### config.mk
export PLATFORM = ihp-sg13g2
export DESIGN_NAME = interp_mac_seq
export DESIGN_NICKNAME = d
export VERILOG_FILES = /design/src/rtl/interp_mac_seq.sv
export SDC_FILE = /design/constraint.sdc
export NUM_CORES = 1
export LEC_CHECK = 0
export BUFFER_PORTS_ARGS = -buffer_cell sg13g2_buf_2
export CELL_PAD_IN_SITES_DETAIL_PLACEMENT = 1
export CELL_PAD_IN_SITES_GLOBAL_PLACEMENT = 1
export CORE_ASPECT_RATIO = 1.75
export CORE_MARGIN = 20
export CORE_UTILIZATION = 43
export CTS_BUF_LIST = sg13g2_buf_2 sg13g2_buf_4 sg13g2_buf_8
export DETAILED_ROUTE_END_ITERATION = 8
export PLACE_DENSITY = 0.88
export SLEW_MARGIN = 20
export SYNTH_ARGS = -nofsm -noshare
export SYNTH_HDL_FRONTEND = slang
export SYNTH_SLANG_ARGS = --single-unit
### constraint.sdc
create_clock -name clk -period 3.75 [get_ports clk]
set_clock_uncertainty 0.1 [all_clocks]
set_input_delay 0.375 -clock clk [delete_from_list [all_inputs] [get_ports clk]]
set_output_delay 0.375 -clock clk [all_outputs]
set_load 0.02 [all_outputs]
### src/rtl/interp_mac_seq.sv
// Polyphase interpolation MAC sequencer: one shared multiplier/accumulator walks all taps of each phase.
// Latency: first phase valid NUM_TAPS cycles after input acceptance; each phase costs NUM_TAPS MAC cycles plus one output cycle.
// Backpressure: in_ready only in IDLE; out_valid/out_data held until out_ready, stalling the whole sequence.
module interp_mac_seq #(
  parameter int DATA_WIDTH = 6,
  parameter int COEF_WIDTH = 6,
  parameter int COEF_FRAC  = 4,
  parameter int NUM_TAPS   = 4,
  parameter int INTERP     = 2
) (
  input  logic                                  clk,
  input  logic                                  rst,
  input  logic signed [DATA_WIDTH-1:0]          in_data,
  input  logic                                  in_valid,
  output logic                                  in_ready,
  input  logic [INTERP*NUM_TAPS*COEF_WIDTH-1:0] coef,
  output logic signed [DATA_WIDTH-1:0]          out_data,
  output logic                                  out_valid,
  input  logic                                  out_ready,
  output logic                                  busy
);

  // Accumulator is wide enough for NUM_TAPS full-precision products, so it never overflows.
  localparam int PRODW = DATA_WIDTH + COEF_WIDTH;
  localparam int ACCW  = PRODW + $clog2(NUM_TAPS);
  localparam int TAPW  = $clog2(NUM_TAPS);
  localparam int PHW   = $clog2(INTERP);

  localparam logic [TAPW-1:0] TAP_LAST   = TAPW'(NUM_TAPS - 1);
  localparam logic [PHW-1:0]  PHASE_LAST = PHW'(INTERP - 1);

  // Saturation bounds expressed at accumulator width: 2^(DW-1)-1 and -2^(DW-1).
  localparam logic signed [ACCW-1:0] SAT_MAX = {{(ACCW-DATA_WIDTH+1){1'b0}}, {(DATA_WIDTH-1){1'b1}}};
  localparam logic signed [ACCW-1:0] SAT_MIN = {{(ACCW-DATA_WIDTH+1){1'b1}}, {(DATA_WIDTH-1){1'b0}}};

  typedef enum logic [1:0] {
    S_IDLE = 2'd0,
    S_MAC  = 2'd1,
    S_OUT  = 2'd2
  } state_t;

  state_t                      r_state;
  logic [TAPW-1:0]             r_tap;
  logic [PHW-1:0]              r_phase;
  logic signed [ACCW-1:0]      r_acc;
  logic signed [DATA_WIDTH-1:0] r_x [NUM_TAPS];
  logic signed [DATA_WIDTH-1:0] r_out_data;
  logic                        r_out_valid;

  logic signed [DATA_WIDTH-1:0] w_x;
  logic signed [COEF_WIDTH-1:0] w_c;
  logic signed [PRODW-1:0]      w_prod;
  logic signed [ACCW-1:0]       w_sum;
  logic signed [ACCW-1:0]       w_shift;
  logic signed [DATA_WIDTH-1:0] w_sat;

  // Datapath: select tap sample and phase coefficient, multiply-accumulate, scale and saturate.
  always_comb begin
    w_x     = r_x[r_tap];
    w_c     = coef[(int'(r_phase) * NUM_TAPS + int'(r_tap)) * COEF_WIDTH +: COEF_WIDTH];
    w_prod  = PRODW'(w_x) * PRODW'(w_c);
    w_sum   = r_acc + ACCW'(w_prod);
    w_shift = w_sum >>> COEF_FRAC;
    if (w_shift >= SAT_MAX) begin
      w_sat = SAT_MAX[DATA_WIDTH-1:0];
    end else if (w_shift < SAT_MIN) begin
      w_sat = SAT_MIN[DATA_WIDTH-1:0];
    end else begin
      w_sat = w_shift[DATA_WIDTH-1:0];
    end
  end

  // Sequencer: accept a sample, run NUM_TAPS MACs per phase, present each phase until handshaked.
  always_ff @(posedge clk) begin
    if (rst) begin
      r_state     <= S_IDLE;
      r_tap       <= '0;
      r_phase     <= '0;
      r_acc       <= '0;
      r_out_data  <= '0;
      r_out_valid <= 1'b0;
      for (int i = 0; i < NUM_TAPS; i++) begin
        r_x[i] <= '0;
      end
    end else begin
      case (r_state)
        S_IDLE: begin
          if (in_valid) begin
            r_x[0] <= in_data;
            for (int i = 1; i < NUM_TAPS; i++) begin
              r_x[i] <= r_x[i-1];
            end
            r_acc   <= '0;
            r_tap   <= '0;
            r_phase <= '0;
            r_state <= S_MAC;
          end
        end
        S_MAC: begin
          r_acc <= w_sum;
          if (r_tap == TAP_LAST) begin
            r_out_data  <= w_sat;
            r_out_valid <= 1'b1;
            r_state     <= S_OUT;
          end else begin
            r_tap <= r_tap + 1'b1;
          end
        end
        S_OUT: begin
          if (out_ready) begin
            r_out_valid <= 1'b0;
            if (r_phase == PHASE_LAST) begin
              r_state <= S_IDLE;
            end else begin
              r_phase <= r_phase + 1'b1;
              r_acc   <= '0;
              r_tap   <= '0;
              r_state <= S_MAC;
            end
          end
        end
        default: r_state <= S_IDLE;
      endcase
    end
  end

  assign in_ready  = (r_state == S_IDLE);
  assign busy      = (r_state != S_IDLE);
  assign out_data  = r_out_data;
  assign out_valid = r_out_valid;

endmodule

### ihp-sg13g2_excerpts/config.mk
# Some lines of ihp-sg13g2/config.mk
# A value set with ?= is a default, which the design's own settings replace.
export DONT_USE_CELLS += \
sg13g2_lgcp_1 \
sg13g2_sighold \
sg13g2_slgcp_1 \
sg13g2_dfrbp_2
export MIN_ROUTING_LAYER    ?= Metal2
export MAX_ROUTING_LAYER    ?= Metal5
### ihp-sg13g2_excerpts/tech.lef
# Some lines of ihp-sg13g2/lef/sg13g2_tech.lef
LAYER Metal2
  TYPE ROUTING ;
  DIRECTION VERTICAL ;
  PITCH 0.48 ;
  WIDTH 0.20 ;
END Metal2
LAYER Metal3
  TYPE ROUTING ;
  DIRECTION HORIZONTAL ;
  PITCH 0.42 ;
  WIDTH 0.20 ;
END Metal3
LAYER Metal4
  TYPE ROUTING ;
  DIRECTION VERTICAL ;
  PITCH 0.48 ;
  WIDTH 0.20 ;
END Metal4
LAYER Metal5
  TYPE ROUTING ;
  DIRECTION HORIZONTAL ;
  PITCH 0.42 ;
  WIDTH 0.20 ;
END Metal5
# Some lines of ihp-sg13g2/lef/sg13g2_stdcell.lef
SITE CoreSite
  CLASS CORE ;
  SIZE 0.48 BY 3.78 ;
END CoreSite
### ihp-sg13g2_excerpts/setRC.tcl
# Some lines of ihp-sg13g2/setRC.tcl
# Resistance in kohm and capacitance in pF, per um of wire. Final timing uses extracted values instead.
set_layer_rc -layer Metal2 -resistance 2.53519E-03 -capacitance 1.69121E-04
set_layer_rc -layer Metal3 -resistance 1.54329E-03 -capacitance 1.82832E-04
set_layer_rc -layer Metal4 -resistance 6.31424E-04 -capacitance 1.66454E-04
set_layer_rc -layer Metal5 -resistance 6.84051E-04 -capacitance 8.57431E-05
set_wire_rc -signal -resistance 2.07259E-03 -capacitance 1.73072E-04
set_wire_rc -clock -resistance 2.48603E-03 -capacitance 1.44812E-04
### ihp-sg13g2_excerpts/cells.lib
/* Parts of the Liberty data used for synthesis and timing (excerpt, values as in the source). It
   holds, for a selection of cell families, the type with the most instances after synthesis of the
   first run. Some cells of the worst setup path after layout of the first run are included. Delay
   tables are given for some arcs of that path, cut to the rows and columns near its slews and
   loads. Of an arc's conditions, only those that set its delay on the path are kept. Everything
   else is left out. */
/* ihp-sg13g2/lib/sg13g2_stdcell_typ_1p20V_25C.lib */
library (sg13g2_stdcell_typ_1p20V_25C) {
  delay_model : table_lookup;
  capacitive_load_unit (1,pf);
  leakage_power_unit : "1pW";
  time_unit : "1ns";
  voltage_unit : "1V";
  nom_temperature : 25;
  nom_voltage : 1.2;
  operating_conditions (sg13g2_stdcell_typ_1p20V_25C) {
    process : 1;
    temperature : 25;
    voltage : 1.2;
  }
  lu_table_template (TIMING_DELAY_7x7ds1) {
    variable_1 : input_net_transition;
    variable_2 : total_output_net_capacitance;
  }
  cell (sg13g2_a21oi_1) {
    area : 9.072;
    cell_leakage_power : 114.477;
    pin (Y) {
      direction : "output";
      function : "!((A1*A2)+B1)";
      max_capacitance : 0.3;
    }
    pin (A1) {
      direction : "input";
      capacitance : 0.00301392;
    }
    pin (A2) {
      direction : "input";
      capacitance : 0.00304949;
    }
    pin (B1) {
      direction : "input";
      capacitance : 0.00287829;
    }
  }
  cell (sg13g2_a221oi_1) {
    area : 14.5152;
    pin (Y) {
      direction : "output";
      function : "!((A1*A2)+(B1*B2)+C1)";
      max_capacitance : 0.3;
      timing () {
        related_pin : "C1";
        timing_sense : negative_unate;
        timing_type : combinational;
        when : "(!A1 * !A2 * B1 * !B2)";
        cell_fall (TIMING_DELAY_7x7ds1) {
          index_1 ("0.0186, 0.0966, 0.174");
          index_2 ("0.001, 0.0234");
          values ( \
            "0.0251661, 0.0766591", \
            "0.0502462, 0.123242", \
            "0.0637931, 0.158347" \
          );
        }
      }
    }
    pin (A1) {
      direction : "input";
      capacitance : 0.00296655;
    }
    pin (A2) {
      direction : "input";
      capacitance : 0.00300247;
    }
    pin (B1) {
      direction : "input";
      capacitance : 0.00292453;
    }
    pin (B2) {
      direction : "input";
      capacitance : 0.00302059;
    }
    pin (C1) {
      direction : "input";
      capacitance : 0.0028559;
    }
  }
  cell (sg13g2_buf_2) {
    area : 9.072;
    pin (X) {
      direction : "output";
      function : "A";
      max_capacitance : 0.6;
      timing () {
        related_pin : "A";
        timing_sense : positive_unate;
        timing_type : combinational;
        cell_rise (TIMING_DELAY_7x7ds1) {
          index_1 ("0.0186, 0.0966, 0.174, 0.3294");
          index_2 ("0.0468, 0.078");
          values ( \
            "0.126202, 0.169967", \
            "0.164723, 0.20844", \
            "0.190429, 0.234213", \
            "0.229717, 0.272788" \
          );
        }
      }
    }
    pin (A) {
      direction : "input";
      capacitance : 0.00261926;
    }
  }
  cell (sg13g2_dfrbpq_1) {
    area : 48.9888;
    cell_leakage_power : 510.516;
    pin (Q) {
      direction : "output";
      function : "IQ";
      max_capacitance : 0.3;
    }
    pin (CLK) {
      direction : "input";
      capacitance : 0.00276968;
    }
    pin (D) {
      direction : "input";
      capacitance : 0.00141962;
    }
    pin (RESET_B) {
      direction : "input";
      capacitance : 0.00508666;
    }
    ff (IQ,IQN) {
      clear : "RESET_B'";
      clocked_on : "CLK";
      next_state : "D";
    }
  }
  cell (sg13g2_nand2_1) {
    area : 7.2576;
    cell_leakage_power : 81.2456;
    pin (Y) {
      direction : "output";
      function : "!(A*B)";
      max_capacitance : 0.3;
    }
    pin (A) {
      direction : "input";
      capacitance : 0.00288593;
    }
    pin (B) {
      direction : "input";
      capacitance : 0.00297812;
    }
  }
  cell (sg13g2_nor2_1) {
    area : 7.2576;
    cell_leakage_power : 82.9235;
    pin (Y) {
      direction : "output";
      function : "!(A+B)";
      max_capacitance : 0.3;
    }
    pin (A) {
      direction : "input";
      capacitance : 0.00304068;
    }
    pin (B) {
      direction : "input";
      capacitance : 0.00291906;
    }
  }
  cell (sg13g2_nor3_2) {
    area : 16.3296;
    pin (Y) {
      direction : "output";
      function : "!(A+B+C)";
      max_capacitance : 0.6;
      timing () {
        related_pin : "B";
        timing_sense : negative_unate;
        timing_type : combinational;
        cell_fall (TIMING_DELAY_7x7ds1) {
          index_1 ("0.0186, 0.0966, 0.174, 0.3294");
          index_2 ("0.001, 0.0468");
          values ( \
            "0.0259962, 0.0790378", \
            "0.0530125, 0.125909", \
            "0.0680966, 0.161696", \
            "0.0881933, 0.215769" \
          );
        }
      }
    }
    pin (A) {
      direction : "input";
      capacitance : 0.00575969;
    }
    pin (B) {
      direction : "input";
      capacitance : 0.0057518;
    }
    pin (C) {
      direction : "input";
      capacitance : 0.00557185;
    }
  }
  cell (sg13g2_o21ai_1) {
    area : 9.072;
    cell_leakage_power : 126.64;
    pin (Y) {
      direction : "output";
      function : "!((A1+A2)*B1)";
      max_capacitance : 0.3;
    }
    pin (A1) {
      direction : "input";
      capacitance : 0.00337155;
    }
    pin (A2) {
      direction : "input";
      capacitance : 0.0033406;
    }
    pin (B1) {
      direction : "input";
      capacitance : 0.00320963;
    }
  }
  cell (sg13g2_or3_1) {
    area : 12.7008;
    pin (X) {
      direction : "output";
      function : "(A+B+C)";
      max_capacitance : 0.3;
      timing () {
        related_pin : "B";
        timing_sense : positive_unate;
        timing_type : combinational;
        cell_fall (TIMING_DELAY_7x7ds1) {
          index_1 ("0.0186, 0.0966");
          index_2 ("0.001, 0.0234, 0.039");
          values ( \
            "0.128107, 0.203094, 0.240933", \
            "0.156272, 0.231527, 0.269774" \
          );
        }
      }
    }
    pin (A) {
      direction : "input";
      capacitance : 0.00259423;
    }
    pin (B) {
      direction : "input";
      capacitance : 0.00252763;
    }
    pin (C) {
      direction : "input";
      capacitance : 0.00240308;
    }
  }
}
Cells and area after synthesis of the first run, for the excerpt's cell types
{"cell_type": "nand2_1", "count": 85, "total_area_um2": 616.9}
{"cell_type": "nor2_1", "count": 64, "total_area_um2": 464.5}
{"cell_type": "a21oi_1", "count": 54, "total_area_um2": 489.9}
{"cell_type": "dfrbpq_1", "count": 52, "total_area_um2": 2547.4}
{"cell_type": "o21ai_1", "count": 52, "total_area_um2": 471.7}
{"cell_type": "a221oi_1", "count": 22, "total_area_um2": 319.3}
{"cell_type": "buf_2", "count": 13, "total_area_um2": 117.9}
{"cell_type": "or3_1", "count": 5, "total_area_um2": 63.5}
{"cell_type": "types not in the excerpt (28)", "count": 465, "total_area_um2": 5477.5}
{"cell_type": "all cells", "count": 812, "total_area_um2": 10568.7}

Slew, load and delay along the final worst setup path of the first run
Extracted parasitics: loads include the wires, and delays are computed at the effective capacitance, not at the whole load.
{"block": "layout_launch", "path_type": "register to register", "launch_clock_arrival_ns": 0.1830}
{"cell_type": "dfrbpq_1", "pins": "CLK to Q", "edges": "rise to fall", "input_wire_delay_ns": 0.0000, "input_transition_ns": 0.0368, "fanout": 1, "output_load_pF": 0.0126, "cell_delay_ns": 0.1912, "out_arrival_ns": 0.3743}
{"cell_type": "buf_8", "pins": "A to X", "edges": "fall to fall", "input_wire_delay_ns": 0.0002, "input_transition_ns": 0.0469, "fanout": 7, "output_load_pF": 0.0688, "cell_delay_ns": 0.0992, "out_arrival_ns": 0.4736}
{"cell_type": "mux4_1", "pins": "S0 to X", "edges": "fall to rise", "input_wire_delay_ns": 0.0022, "input_transition_ns": 0.0412, "fanout": 3, "output_load_pF": 0.0224, "cell_delay_ns": 0.2634, "out_arrival_ns": 0.7392}
{"cell_type": "buf_2", "pins": "A to X", "edges": "rise to rise", "input_wire_delay_ns": 0.0003, "input_transition_ns": 0.1106, "fanout": 8, "output_load_pF": 0.0554, "cell_delay_ns": 0.1807, "out_arrival_ns": 0.9202}
{"cell_type": "buf_1", "pins": "A to X", "edges": "rise to rise", "input_wire_delay_ns": 0.0008, "input_transition_ns": 0.1197, "fanout": 3, "output_load_pF": 0.0191, "cell_delay_ns": 0.1427, "out_arrival_ns": 1.0637}
{"cell_type": "nand4_1", "pins": "C to Y", "edges": "rise to fall", "input_wire_delay_ns": 0.0002, "input_transition_ns": 0.0864, "fanout": 2, "output_load_pF": 0.0130, "cell_delay_ns": 0.1990, "out_arrival_ns": 1.2629}
{"cell_type": "o21ai_1", "pins": "B1 to Y", "edges": "fall to rise", "input_wire_delay_ns": 0.0002, "input_transition_ns": 0.1743, "fanout": 2, "output_load_pF": 0.0176, "cell_delay_ns": 0.1522, "out_arrival_ns": 1.4152}
{"cell_type": "o21ai_1", "pins": "B1 to Y", "edges": "rise to fall", "input_wire_delay_ns": 0.0002, "input_transition_ns": 0.2050, "fanout": 3, "output_load_pF": 0.0143, "cell_delay_ns": 0.1508, "out_arrival_ns": 1.5661}
{"cell_type": "buf_1", "pins": "A to X", "edges": "fall to fall", "input_wire_delay_ns": 0.0002, "input_transition_ns": 0.1247, "fanout": 2, "output_load_pF": 0.0135, "cell_delay_ns": 0.1246, "out_arrival_ns": 1.6909}
{"cell_type": "a21oi_2", "pins": "A1 to Y", "edges": "fall to rise", "input_wire_delay_ns": 0.0001, "input_transition_ns": 0.0524, "fanout": 2, "output_load_pF": 0.0154, "cell_delay_ns": 0.0972, "out_arrival_ns": 1.7882}
{"cell_type": "nor4_1", "pins": "A to Y", "edges": "rise to fall", "input_wire_delay_ns": 0.0002, "input_transition_ns": 0.1018, "fanout": 1, "output_load_pF": 0.0074, "cell_delay_ns": 0.0851, "out_arrival_ns": 1.8735}
{"cell_type": "nor4_2", "pins": "A to Y", "edges": "fall to rise", "input_wire_delay_ns": 0.0000, "input_transition_ns": 0.0640, "fanout": 3, "output_load_pF": 0.0217, "cell_delay_ns": 0.2502, "out_arrival_ns": 2.1238}
{"cell_type": "xor2_1", "pins": "A to X", "edges": "rise to rise", "input_wire_delay_ns": 0.0004, "input_transition_ns": 0.2335, "fanout": 2, "output_load_pF": 0.0111, "cell_delay_ns": 0.2072, "out_arrival_ns": 2.3313}
{"cell_type": "a221oi_1", "pins": "C1 to Y", "edges": "rise to fall", "input_wire_delay_ns": 0.0002, "input_transition_ns": 0.1322, "fanout": 2, "output_load_pF": 0.0078, "cell_delay_ns": 0.0816, "out_arrival_ns": 2.4130}
{"cell_type": "nand3b_1", "pins": "A_N to Y", "edges": "fall to fall", "input_wire_delay_ns": 0.0001, "input_transition_ns": 0.1126, "fanout": 2, "output_load_pF": 0.0101, "cell_delay_ns": 0.1680, "out_arrival_ns": 2.5811}
{"cell_type": "nand3_1", "pins": "A to Y", "edges": "fall to rise", "input_wire_delay_ns": 0.0001, "input_transition_ns": 0.1101, "fanout": 2, "output_load_pF": 0.0119, "cell_delay_ns": 0.0935, "out_arrival_ns": 2.6747}
{"cell_type": "nand3_1", "pins": "A to Y", "edges": "rise to fall", "input_wire_delay_ns": 0.0001, "input_transition_ns": 0.0814, "fanout": 2, "output_load_pF": 0.0080, "cell_delay_ns": 0.1101, "out_arrival_ns": 2.7849}
{"cell_type": "a221oi_1", "pins": "A2 to Y", "edges": "fall to rise", "input_wire_delay_ns": 0.0001, "input_transition_ns": 0.0948, "fanout": 3, "output_load_pF": 0.0128, "cell_delay_ns": 0.2539, "out_arrival_ns": 3.0389}
{"cell_type": "a21oi_1", "pins": "A1 to Y", "edges": "rise to fall", "input_wire_delay_ns": 0.0001, "input_transition_ns": 0.2195, "fanout": 1, "output_load_pF": 0.0038, "cell_delay_ns": 0.1113, "out_arrival_ns": 3.1503}
{"cell_type": "or4_1", "pins": "B to X", "edges": "fall to fall", "input_wire_delay_ns": 0.0000, "input_transition_ns": 0.0753, "fanout": 2, "output_load_pF": 0.0092, "cell_delay_ns": 0.2324, "out_arrival_ns": 3.3827}
{"cell_type": "buf_2", "pins": "A to X", "edges": "fall to fall", "input_wire_delay_ns": 0.0001, "input_transition_ns": 0.0600, "fanout": 3, "output_load_pF": 0.0117, "cell_delay_ns": 0.0948, "out_arrival_ns": 3.4776}
{"cell_type": "o21ai_1", "pins": "B1 to Y", "edges": "fall to rise", "input_wire_delay_ns": 0.0001, "input_transition_ns": 0.0314, "fanout": 2, "output_load_pF": 0.0090, "cell_delay_ns": 0.0590, "out_arrival_ns": 3.5367}
{"cell_type": "nor3_2", "pins": "B to Y", "edges": "rise to fall", "input_wire_delay_ns": 0.0000, "input_transition_ns": 0.1225, "fanout": 4, "output_load_pF": 0.0124, "cell_delay_ns": 0.0779, "out_arrival_ns": 3.6146}
{"cell_type": "or3_1", "pins": "B to X", "edges": "fall to fall", "input_wire_delay_ns": 0.0000, "input_transition_ns": 0.0632, "fanout": 1, "output_load_pF": 0.0038, "cell_delay_ns": 0.1534, "out_arrival_ns": 3.7681}
{"block": "layout_path_end", "t_arrival_ns": 3.7681, "required_ns": 3.7189, "slack_ns": -0.0493}

==> results of run 1 <==
-- final cells by class --
cell class                      count  area, µm²
Clock buffer                        9        212
Tie cell                           52        377
Timing Repair Buffer              249       2250
Fill cell                        1845      11200
Sequential cell                    52       2550
Clock inverter                      4       21.8
Inverter                           49        269
Multi-Input combinational cell    634       7190
-- cell usage in the layout (no fill, tap or decap), types with 10 or more instances in the layout --
cell type / Yosys / final
tiehi: 1 / 52
a22oi_1: 53 / 53
nand3_1: 30 / 30
buf_1: 51 / 144
dfrbpq_1: 52 / 50
xnor2_1: 49 / 49
a21o_1: 20 / 20
buf_8: 3 / 23
nor2_1: 64 / 61
o21ai_1: 52 / 52
nor3_1: 25 / 20
mux2_1: 20 / 17
a221oi_1: 22 / 22
nor2b_1: 11 / 11
a21oi_1: 54 / 46
a21oi_2: 2 / 10
nand3b_1: 13 / 13
mux4_1: 15 / 15
xor2_1: 21 / 21
inv_1: 49 / 52
and2_1: 22 / 22
buf_2: 13 / 87
nand2_1: 85 / 77
nand2b_1: 18 / 17
-- state kept, by name (all words and copies together), names as in the netlist, named ones only --
| register | flops |
|---|---|
| r_acc | 14 |
| r_tap | 2 |
| out_data | 6 |
| r_state | 2 |
| r_x | 24 |
| out_valid | 1 |
| r_phase | 1 |
-- routing by layer --
layer / share of wire, % / wire, µm
Metal4: 11 / 3310
Metal2: 57 / 17200
Metal5: 0 / 0
Metal3: 32 / 9840
-- repair_timing --
item / CTS / global route
resized for setup: 9 / 53
setup buffers: 16 / 47
pin swaps: 12 / 60
endpoints found under the setup margin: 6 / 10
-- power breakdown --
group	switching (W)	total, W	internal (W)
registers	0.0000271	0.000819	0.000792
logic	0.000557	0.000996	0.000438
clock network	0.000160	0.000341	0.000180
-- critical path, stage by stage, from the launching register on --
cell,delay (ns)
dfrbpq_1,0.19
buf_8,0.10
mux4_1,0.26
buf_2,0.18
buf_1,0.14
nand4_1,0.20
o21ai_1,0.15
o21ai_1,0.15
buf_1,0.12
a21oi_2,0.10
nor4_1,0.09
nor4_2,0.25
xor2_1,0.21
a221oi_1,0.08
nand3b_1,0.17
nand3_1,0.09
nand3_1,0.11
a221oi_1,0.25
a21oi_1,0.11
or4_1,0.23
buf_2,0.09
o21ai_1,0.06
nor3_2,0.08
or3_1,0.15
-- cell usage after synthesis (all sizes together) --
cell and count:
a22oi 53, and4 7, inv 49, dfrbpq 52
and3 9, nand3 30, xor2 21, nor2 64
nor4 16, mux2 21, or4 3, nand2b 18
nor2b 11, nand4 8, nor3 25, a221oi 22
nand2 86, nand3b 13, buf 76, xnor2 49
and2 22, mux4 15, a21oi 56, or3 5
or2 8, a21o 20, tiehi 1, o21ai 52
-- cells by family after synthesis --
group           after synthesis
other cells                   1
mux                          36
buf+inv                     125
xor+xnor                     70
flops                        52
compound gates              203
simple gates                325
-- how the worst max path moves through the flow --
stage	slack, ns	end	from
floorplan	0.14	out_data[3]$_SDFFE_PP0P_	r_tap[0]$_SDFFE_PP0P_
global placement	-0.02	out_data[3]$_SDFFE_PP0P_	coef[46]
detailed placement	-0.14	out_data[3]$_SDFFE_PP0P_	coef[25]
CTS	-0.003	out_data[3]$_SDFFE_PP0P_	r_tap[0]$_SDFFE_PP0P_
global route	-0.29	out_data[3]$_SDFFE_PP0P_	r_tap[0]$_SDFFE_PP0P_
finish	-0.05	out_data[3]$_SDFFE_PP0P_	register
-- stage by stage --
stage	cell area (µm²)	power [W]	hold WS [ns]	setup slack (ns)
finish	12900	0.00216	0.197	-0.0493
global route	12900	0.00227	0.224	-0.286
CTS	12200	0.00204	0.210	-0.00325
detailed placement	11800	0.00168	0.201	-0.137
global placement	11800	0.00166	0.175	-0.0168
floorplan	10900	0.00146	0.189	0.137
==> impl_metrics.yaml, run 1 <==
sta:
  setup_slack_ns: -0.0493
  finalCritPeriodShare_pct: 101
  rsz0062_at_grt: "true"
  maxSlewHeadroom_pct: 81.6
  timing.final.crit_period_ns: 3.80
  setup_tns_ns: -0.205
  slew_viol_final: 0
  worst_pin_slew_ns: 0.462
  hold_viol: 0
  clock.fmax_mhz: 263
  drv_fanout: 0
  finalSetupViolations: 5
logic_synthesis:
  synth_xor_area_share_pct: 9.61
  yosys.area_share.simple_pct: 27.3
  synth.largest_area_cell: "dfrbpq_1"
  synth_comb_area_leader: "simple AND/OR/NAND/NOR gates"
  ys_seq_elements: 52
  netlist_area_um2: 10600
  yosysWarnings: 1
  synth_mux_area_share_pct: 9.03
  synth_cell_types: 36
  syn-instance-count: 812
  ys_seq_area_share_pct: 24.1
  synth.top_cell.area_share_pct: 24.1
  synth-compound-area-share_pct: 20.2
  yosys-top-cells-area: "dfrbpq_1 24%, xnor2_1 6.7%, nand2_1 5.8%, a22oi_1 5.4%, mux4_1 5.4%"
  avgSynthCellArea_um2: 13.0
floorplanning:
  start_util_pct: 43.9
  coreArea_um2: 24100
  io_pins: 67
  fp-row-count: 54
  die_h_um: 247
  tap_cells: 0
  die_area_um2: 39200
  fp.dieW_um: 159
job:
  drv_cap: 0
critical_path:
  worstSetupEndpointType: "register"
  r2r_cells: 23
  worstReg2RegEnd: "out_data[3]$_SDFFE_PP0P_"
  cp_max_fo: 8
  critical_path_class: "reg2reg"
  required_ns: 3.72
  worstSetupStartpointType: "register"
  rrSetupSlack_ns: -0.05
  crit_arrival_ns: 3.77
power_and_ir_drop:
  p_leak_nw: 633
  p_per_area_nw_per_um2: 167
  vdd_ir_drop_max_v: 0.00318
hold_path:
  hp-class: "reg2reg"
  min-delay-start: "out_data[4]$_SDFFE_PP0P_"
  whs_path_depth: 2
  whs_endpoint: "out_data[4]$_SDFFE_PP0P_"
clock_network:
  clockBufferDepth: 2
  htree_levels: 3
  cts-root-buf: "buf_8"
  cts_made_buffers: 9
  clk_latency_ns: 0.19
  post_cts_hold_buffer_count: 0
  clk_pin_slew_ns: 0.04
  cts_tree: "built"
  cts_sinks: 52
layout:
  nets: 1105
  synthToLayoutAreaGrowth_pct: 21.8
  antenna_cells: 0
  finalNonFillerCells: 1049
  utilization_pct: 53.4
  drive_gt1_share_pct: 14.9
status:
  violations: "setup timing"
  status: "complete, but fails checks"
placement:
  dp_hpwl_mm: 21.9
  portBuffers: 66
  gp_routability_congestion: 0.580
  post-place-cells: 975
global_route:
  grt_util_metal4_pct: 0.870
  grt_max_degree: 9
  overflow: 0
  grt_busiest_layer: "Metal2"
  metal3_usage_pct: 10.4
  use_metal2_pct: 27.5
  grt_pass1_vias: 6148
  grt_antenna_before_repair: 0
  grt_usage_pct: 9.11
  grt_pass1_wl_mm: 41.5
detailed_routing:
  routed_wl_mm: 30.4
  wl_per_cell_um: 28.9
  viasPerCell: 6.66
  drc: 0
  ant_nets: 0
  vias: 6983
  drtIter0Drc: 609
  drtPass1Iterations: 5
(Power assumes the default switching activity.)
==> inputs of run 2 (changes only) <==
--- a/config.mk
+++ b/config.mk
@@ -14,6 +14,7 @@
 export CTS_BUF_LIST = sg13g2_buf_2 sg13g2_buf_4 sg13g2_buf_8
 export DETAILED_ROUTE_END_ITERATION = 8
 export PLACE_DENSITY = 0.88
+export RECOVER_POWER = 100
 export SLEW_MARGIN = 20
 export SYNTH_ARGS = -nofsm -noshare
 export SYNTH_HDL_FRONTEND = slang
==> run 2 against run 1 <==
- worst hold slack improved by 0.00051 ns
- flip-flop and latch count unchanged
- the flow still finishes with violations (setup timing)
- utilization decreased by 0.075 points
- setup slack improved by 0.012 ns
- final cell count unchanged
==> impl_metrics.yaml, run 2 (same netlist as run 1, synthesis figures left out) <==
placement:
  gp_routability_congestion: 0.580
  dp_hpwl_mm: 21.9
  pre_cts_ws_ns: -0.137
  dpl_cell_area_um2: 11800
  portBuffers: 66
layout:
  synthToLayoutAreaGrowth_pct: 21.7
  multi_input_area_um2: 7190
  regArea_um2: 2550
  final_common_cell: "buf_1"
  regMostFlops: "r_x"
  antenna_cells: 0
  largest_reg_flops: 24
  fillerInstances: 1847
  drive_gt1_share_pct: 13.9
  utilization_pct: 53.4
  layout_common_cells: "154 x buf_1, 77 x nand2_1, 77 x buf_2"
  final_area_um2: 12900
  nets: 1105
sta:
  hold_viol: 0
  setup_slack_ns: -0.0374
  timing.final.crit_period_ns: 3.79
  holdWs_ns: 0.198
  drv_fanout: 0
  worst_pin_slew_ns: 0.467
  finalCritPeriodShare_pct: 101
  rsz0062_at_grt: "true"
  slew_viol_final: 0
  maxSlewHeadroom_pct: 81.4
  clock.fmax_mhz: 264
  finalSetupViolations: 5
clock_network:
  cts_made_buffers: 9
  post_cts_hold_buffer_count: 0
  cts_tree: "built"
  cts_sinks: 52
  clockBufferDepth: 2
  htree_levels: 3
  clk_pin_slew_ns: 0.04
  clk_latency_ns: 0.18
  cts-root-buf: "buf_8"
critical_path:
  crit_slowest_cell: "mux4_1"
  crit_top_cell: "o21ai_1"
  required_ns: 3.72
  cp_cell_sequence: "buf_8 > mux4_1 > buf_2 > buf_1 > nand4_1 > o21ai_1 > o21ai_1 > buf_1 > a21oi_2 > nor4_1 > nor4_2 > xor2_1 > a221oi_1 > nand3b_1 > nand3_1 > nand3_1 > a221oi_1 > a21oi_1 > or4_1 > buf_2 > o21ai_1 > nor3_2 > or3_1"
  critical_path_class: "reg2reg"
  crit_arrival_ns: 3.76
  worstSetupEndpointType: "register"
  worstSetupStartpointType: "register"
  slowest_delay_ns: 0.27
  cp_max_fo: 8
detailed_routing:
  drc: 0
  drtIter0Drc: 543
  vias: 6977
  ant_nets: 0
  routed_wl_mm: 30.3
  viasPerCell: 6.65
  drtPass1Iterations: 5
  wl_per_cell_um: 28.9
global_route:
  grt_max_degree: 9
  overflow: 0
  grt_antenna_before_repair: 0
  grt_usage_pct: 9.11
  grt_pass1_wl_mm: 41.5
  grt_pass1_vias: 6148
floorplanning:
  tap_cells: 0
  io_pins: 67
  coreArea_um2: 24100
  fp-row-count: 54
  die_area_um2: 39200
  start_util_pct: 43.9
  fp.dieW_um: 159
  die_h_um: 247
power_and_ir_drop:
  p_int_w: 0.00141
  p_leak_nw: 633
  sw_frac_of_total_pct: 34.5
  p_sw_w: 0.000744
  p_per_area_nw_per_um2: 167
  clockPowerShare_pct: 15.8
  vdd_ir_drop_max_v: 0.00318
  comb_power_share_pct: 46.2
  sequentialPowerShare_pct: 38.0
status:
  status: "complete, but fails checks"
  violations: "setup timing"
hold_path:
  hp-class: "reg2reg"
job:
  drv_cap: 0
run 2: power groups by stage:
| stage | clock network, W | registers (W) | logic (W) |
|---|---|---|---|
| final | 0.000340 | 0.000819 | 0.000995 |
| after global routing | 0.000367 | 0.000822 | 0.00108 |
| after CTS | 0.000345 | 0.000819 | 0.000877 |
| after detailed placement | 0 | 0.000827 | 0.000857 |
| after global placement | 0 | 0.000825 | 0.000834 |
| after floorplan | 0 | 0.000809 | 0.000652 |
run 2: critical path: cells and delay by family (launching register included):
kind	cells	cell delay, ns
xor+xnor	1	0.21
compound gates	7	0.89
flops	1	0.19
buf+inv	5	0.63
mux	1	0.27
simple gates	9	1.36
run 2: timing repair:
item                                    in CTS  in global routing
endpoints found under the setup margin       6                 10
gates resized for setup                      9                 53
pin swaps                                   12                 60
setup buffers                               16                 47
run 2: area by class of cell:
type / instances / share of cell area [%]
Tie cell: 52 / 2.93
Multi-Input combinational cell: 634 / 55.9
Timing Repair Buffer: 249 / 17.4
Inverter: 49 / 2.09
Clock buffer: 9 / 1.65
Sequential cell: 52 / 19.8
Clock inverter: 4 / 0.169
run 2: per-layer routing:
layer,track usage (%),routed length [µm]
Metal2,27.5,17500
Metal3,10.4,9830
Metal4,0.870,3000
Metal5,0,0
run 2: per-stage QoR:
step	instances	power, W	TNS (ns)
6_report	1049	0.00215	-0.146
5_1_grt	1049	0.00227	-1.87
4_1_cts	1004	0.00204	-0.00325
3_5_place_dp	975	0.00168	-0.637
3_3_place_gp	975	0.00166	-0.0321
2_1_floorplan	863	0.00146	0
run 2: path summary, 6_finish.rpt:
kind                            start                       end  slack, ns  depth (start not counted)
max reg2reg                  register  out_data[3]$_SDFFE_PP0P_      -0.04                         23
max                          register  out_data[3]$_SDFFE_PP0P_      -0.04                         23
min          out_data[4]$_SDFFE_PP0P_  out_data[4]$_SDFFE_PP0P_       0.20                          2
min reg2reg  out_data[4]$_SDFFE_PP0P_  out_data[4]$_SDFFE_PP0P_       0.20                          2
==> inputs of run 3 (changes only) <==
--- a/config.mk
+++ b/config.mk
@@ -5,12 +5,12 @@
 export SDC_FILE = /design/constraint.sdc
 export NUM_CORES = 1
 export LEC_CHECK = 0
+export ABC_AREA = 1
 export BUFFER_PORTS_ARGS = -buffer_cell sg13g2_buf_2
 export CELL_PAD_IN_SITES_DETAIL_PLACEMENT = 1
 export CELL_PAD_IN_SITES_GLOBAL_PLACEMENT = 1
-export CORE_ASPECT_RATIO = 1.75
 export CORE_MARGIN = 20
-export CORE_UTILIZATION = 43
+export CORE_UTILIZATION = 41
 export CTS_BUF_LIST = sg13g2_buf_2 sg13g2_buf_4 sg13g2_buf_8
 export DETAILED_ROUTE_END_ITERATION = 8
 export PLACE_DENSITY = 0.88
==> run 3 against run 2 <==
- the flow now finishes without violations
- final area down 14%
- worst hold slack lost 0.0091 ns
- routed wire length fell by 26%
- non-clock buffer count shrank 112
- largest cell class unchanged
- synthesized area decreased by 9.7%
- setup slack improved by 0.27 ns
- die area shrank 5.4%
- critical path type unchanged
- synthesized cell count increased by 4.8%
- clock power down 6.2%
==> impl_metrics.yaml, run 3 <==
layout:
  fillerInstances: 1849
  drive_gt1_share_pct: 15.7
  final_area_um2: 11100
  synthToLayoutAreaGrowth_pct: 16.2
  multi_input_area_um2: 6140
  antenna_cells: 0
  final_common_cell: "nand2_1"
  regMostFlops: "r_x"
  largest_reg_flops: 24
  nets: 1084
  regArea_um2: 2550
  layout_common_cells: "200 x nand2_1, 104 x inv_1, 93 x nand3_1"
sta:
  holdWs_ns: 0.189
  hold_viol: 0
  worst_pin_slew_ns: 0.384
  slew_viol_final: 0
  timing.final.crit_period_ns: 3.51
  setup_slack_ns: 0.236
  clock.fmax_mhz: 285
  drv_fanout: 0
  finalSetupViolations: 0
  finalCritPeriodShare_pct: 93.7
  maxSlewHeadroom_pct: 84.7
clock_network:
  cts-root-buf: "buf_8"
  cts_sinks: 52
  clk_pin_slew_ns: 0.03
  htree_levels: 3
  cts_made_buffers: 9
  cts_tree: "built"
  clockBufferDepth: 2
  clk_latency_ns: 0.18
hold_path:
  hp-class: "reg2reg"
  min-delay-start: "r_x[2][0]$_SDFFCE_PN0P_"
power_and_ir_drop:
  vdd_ir_drop_max_v: 0.00622
  p_leak_nw: 621
  p_per_area_nw_per_um2: 231
critical_path:
  rrSetupSlack_ns: 0.24
  crit_start: "r_tap[0]$_SDFFE_PP0P_"
  worstSetupEndpointType: "register"
  worstSetupStartpointType: "register"
  crit_top_cell: "nand2_2"
  cp_max_fo: 8
  slowest_delay_ns: 0.22
  required_ns: 3.71
  critical_path_class: "reg2reg"
  crit_slowest_cell: "dfrbpq_2"
  crit_arrival_ns: 3.48
  r2r-start: "r_tap[0]$_SDFFE_PP0P_"
logic_synthesis:
  synth.largest_area_cell: "dfrbpq_1"
  ys_seq_area_share_pct: 26.7
  yosys-top-cells-area: "dfrbpq_1 27%, nand2_1 16%, nand3_1 8.8%, xnor2_1 7.3%, a21oi_1 6.5%"
  avgSynthCellArea_um2: 11.2
  synth.top_cell.area_share_pct: 26.7
  netlist_area_um2: 9550
  synth_cell_types: 32
  yosysMostFrequentCell: "nand2_1"
  yosysWarnings: 1
  syn-instance-count: 851
  synth_common_cells: "207 x nand2_1, 101 x inv_1, 93 x nand3_1"
  ys.flop_type: "dfrbpq_1"
  ys_seq_elements: 52
detailed_routing:
  drtIter0Drc: 260
  route.metal3.wl_mm: 8.29
  routed_wl_mm: 22.4
  drtPass1Iterations: 4
  wirelength_metal2_mm: 13.6
  vias: 5603
  wl_per_cell_um: 21.8
  drc: 0
  viasPerCell: 5.45
  ant_nets: 0
  wl_metal4_um: 534
floorplanning:
  die_h_um: 193
  io_pins: 67
  tap_cells: 0
  coreArea_um2: 22400
  die_area_um2: 37100
  fp.dieW_um: 193
  start_util_pct: 42.6
  fp-row-count: 39
global_route:
  grt_pass1_vias: 5602
  grt_antenna_before_repair: 0
  grt_pass1_wl_mm: 34.0
  grt_usage_pct: 7.78
  grt_max_degree: 9
  overflow: 0
status:
  status: "finished, final reports clean"
placement:
  pre_cts_ws_ns: 0.108
  gp_routability_congestion: 0.493
  dp_hpwl_mm: 17.9
  portBuffers: 66
  dpl_cell_area_um2: 10400
job:
  drv_cap: 0
-- run 3: worst paths after layout --
path | endpoint | depth (start not counted)
setup / recovery | out_data[3]$_SDFFE_PP0P_ | 32
hold / removal | r_x[3][0]$_SDFFCE_PN0P_ | 2
setup reg to reg | out_data[3]$_SDFFE_PP0P_ | 32
hold reg to reg | r_x[3][0]$_SDFFCE_PN0P_ | 2
-- run 3: kinds of logic after synthesis --
group / synth area share, %
buf+inv: 9.77
xor+xnor: 9.12
flops: 26.7
simple gates: 42.4
compound gates: 11.9
other cells: 0.0760
-- run 3: area by class of cell --
| class | count | area share [%] |
|---|---|---|
| Multi-Input combinational cell | 664 | 55.3 |
| Sequential cell | 52 | 23.0 |
| Timing Repair Buffer | 137 | 10.4 |
| Inverter | 110 | 5.79 |
| Tie cell | 52 | 3.40 |
| Clock buffer | 9 | 1.91 |
| Clock inverter | 4 | 0.196 |
-- run 3: where the power goes --
part	switching (W)	total (W)	internal [W]
logic	0.000850	0.00140	0.000555
registers	0.0000277	0.000844	0.000816
clock network	0.000138	0.000319	0.000180
-- run 3: metrics by stage --
step	TNS [ns]	power, W	instances	utilization (%)
global route	-0.533	0.00277	1028	49.5
floorplan	0	0.00189	902	-
CTS	0	0.00248	987	47.6
finish	0	0.00257	1028	49.5
global placement	0	0.00210	974	46.5
detailed placement	0	0.00215	974	46.5
-- run 3: worst max-delay path: cells and delay by family, from the launching register on --
family,cells,cell delay [ns]
xor+xnor,6,0.91
flops,1,0.22
buf+inv,3,0.33
compound gates,1,0.05
simple gates,22,1.77
-- run 3: routing by layer --
metal / part of all wire [%] / vias to the layer above / GRT usage (%)
Metal1: - / 3024 / -
Metal2: 61 / 2490 / 21.8
Metal3: 37 / 89 / 10.6
Metal4: 2.4 / 0 / 0
Metal5: 0 / - / 0
-- run 3: timing repair --
action                     CTS  global route
hold buffers                 0             0
setup buffers                0            41
resized for setup            0            34
setup endpoints to repair    0             8
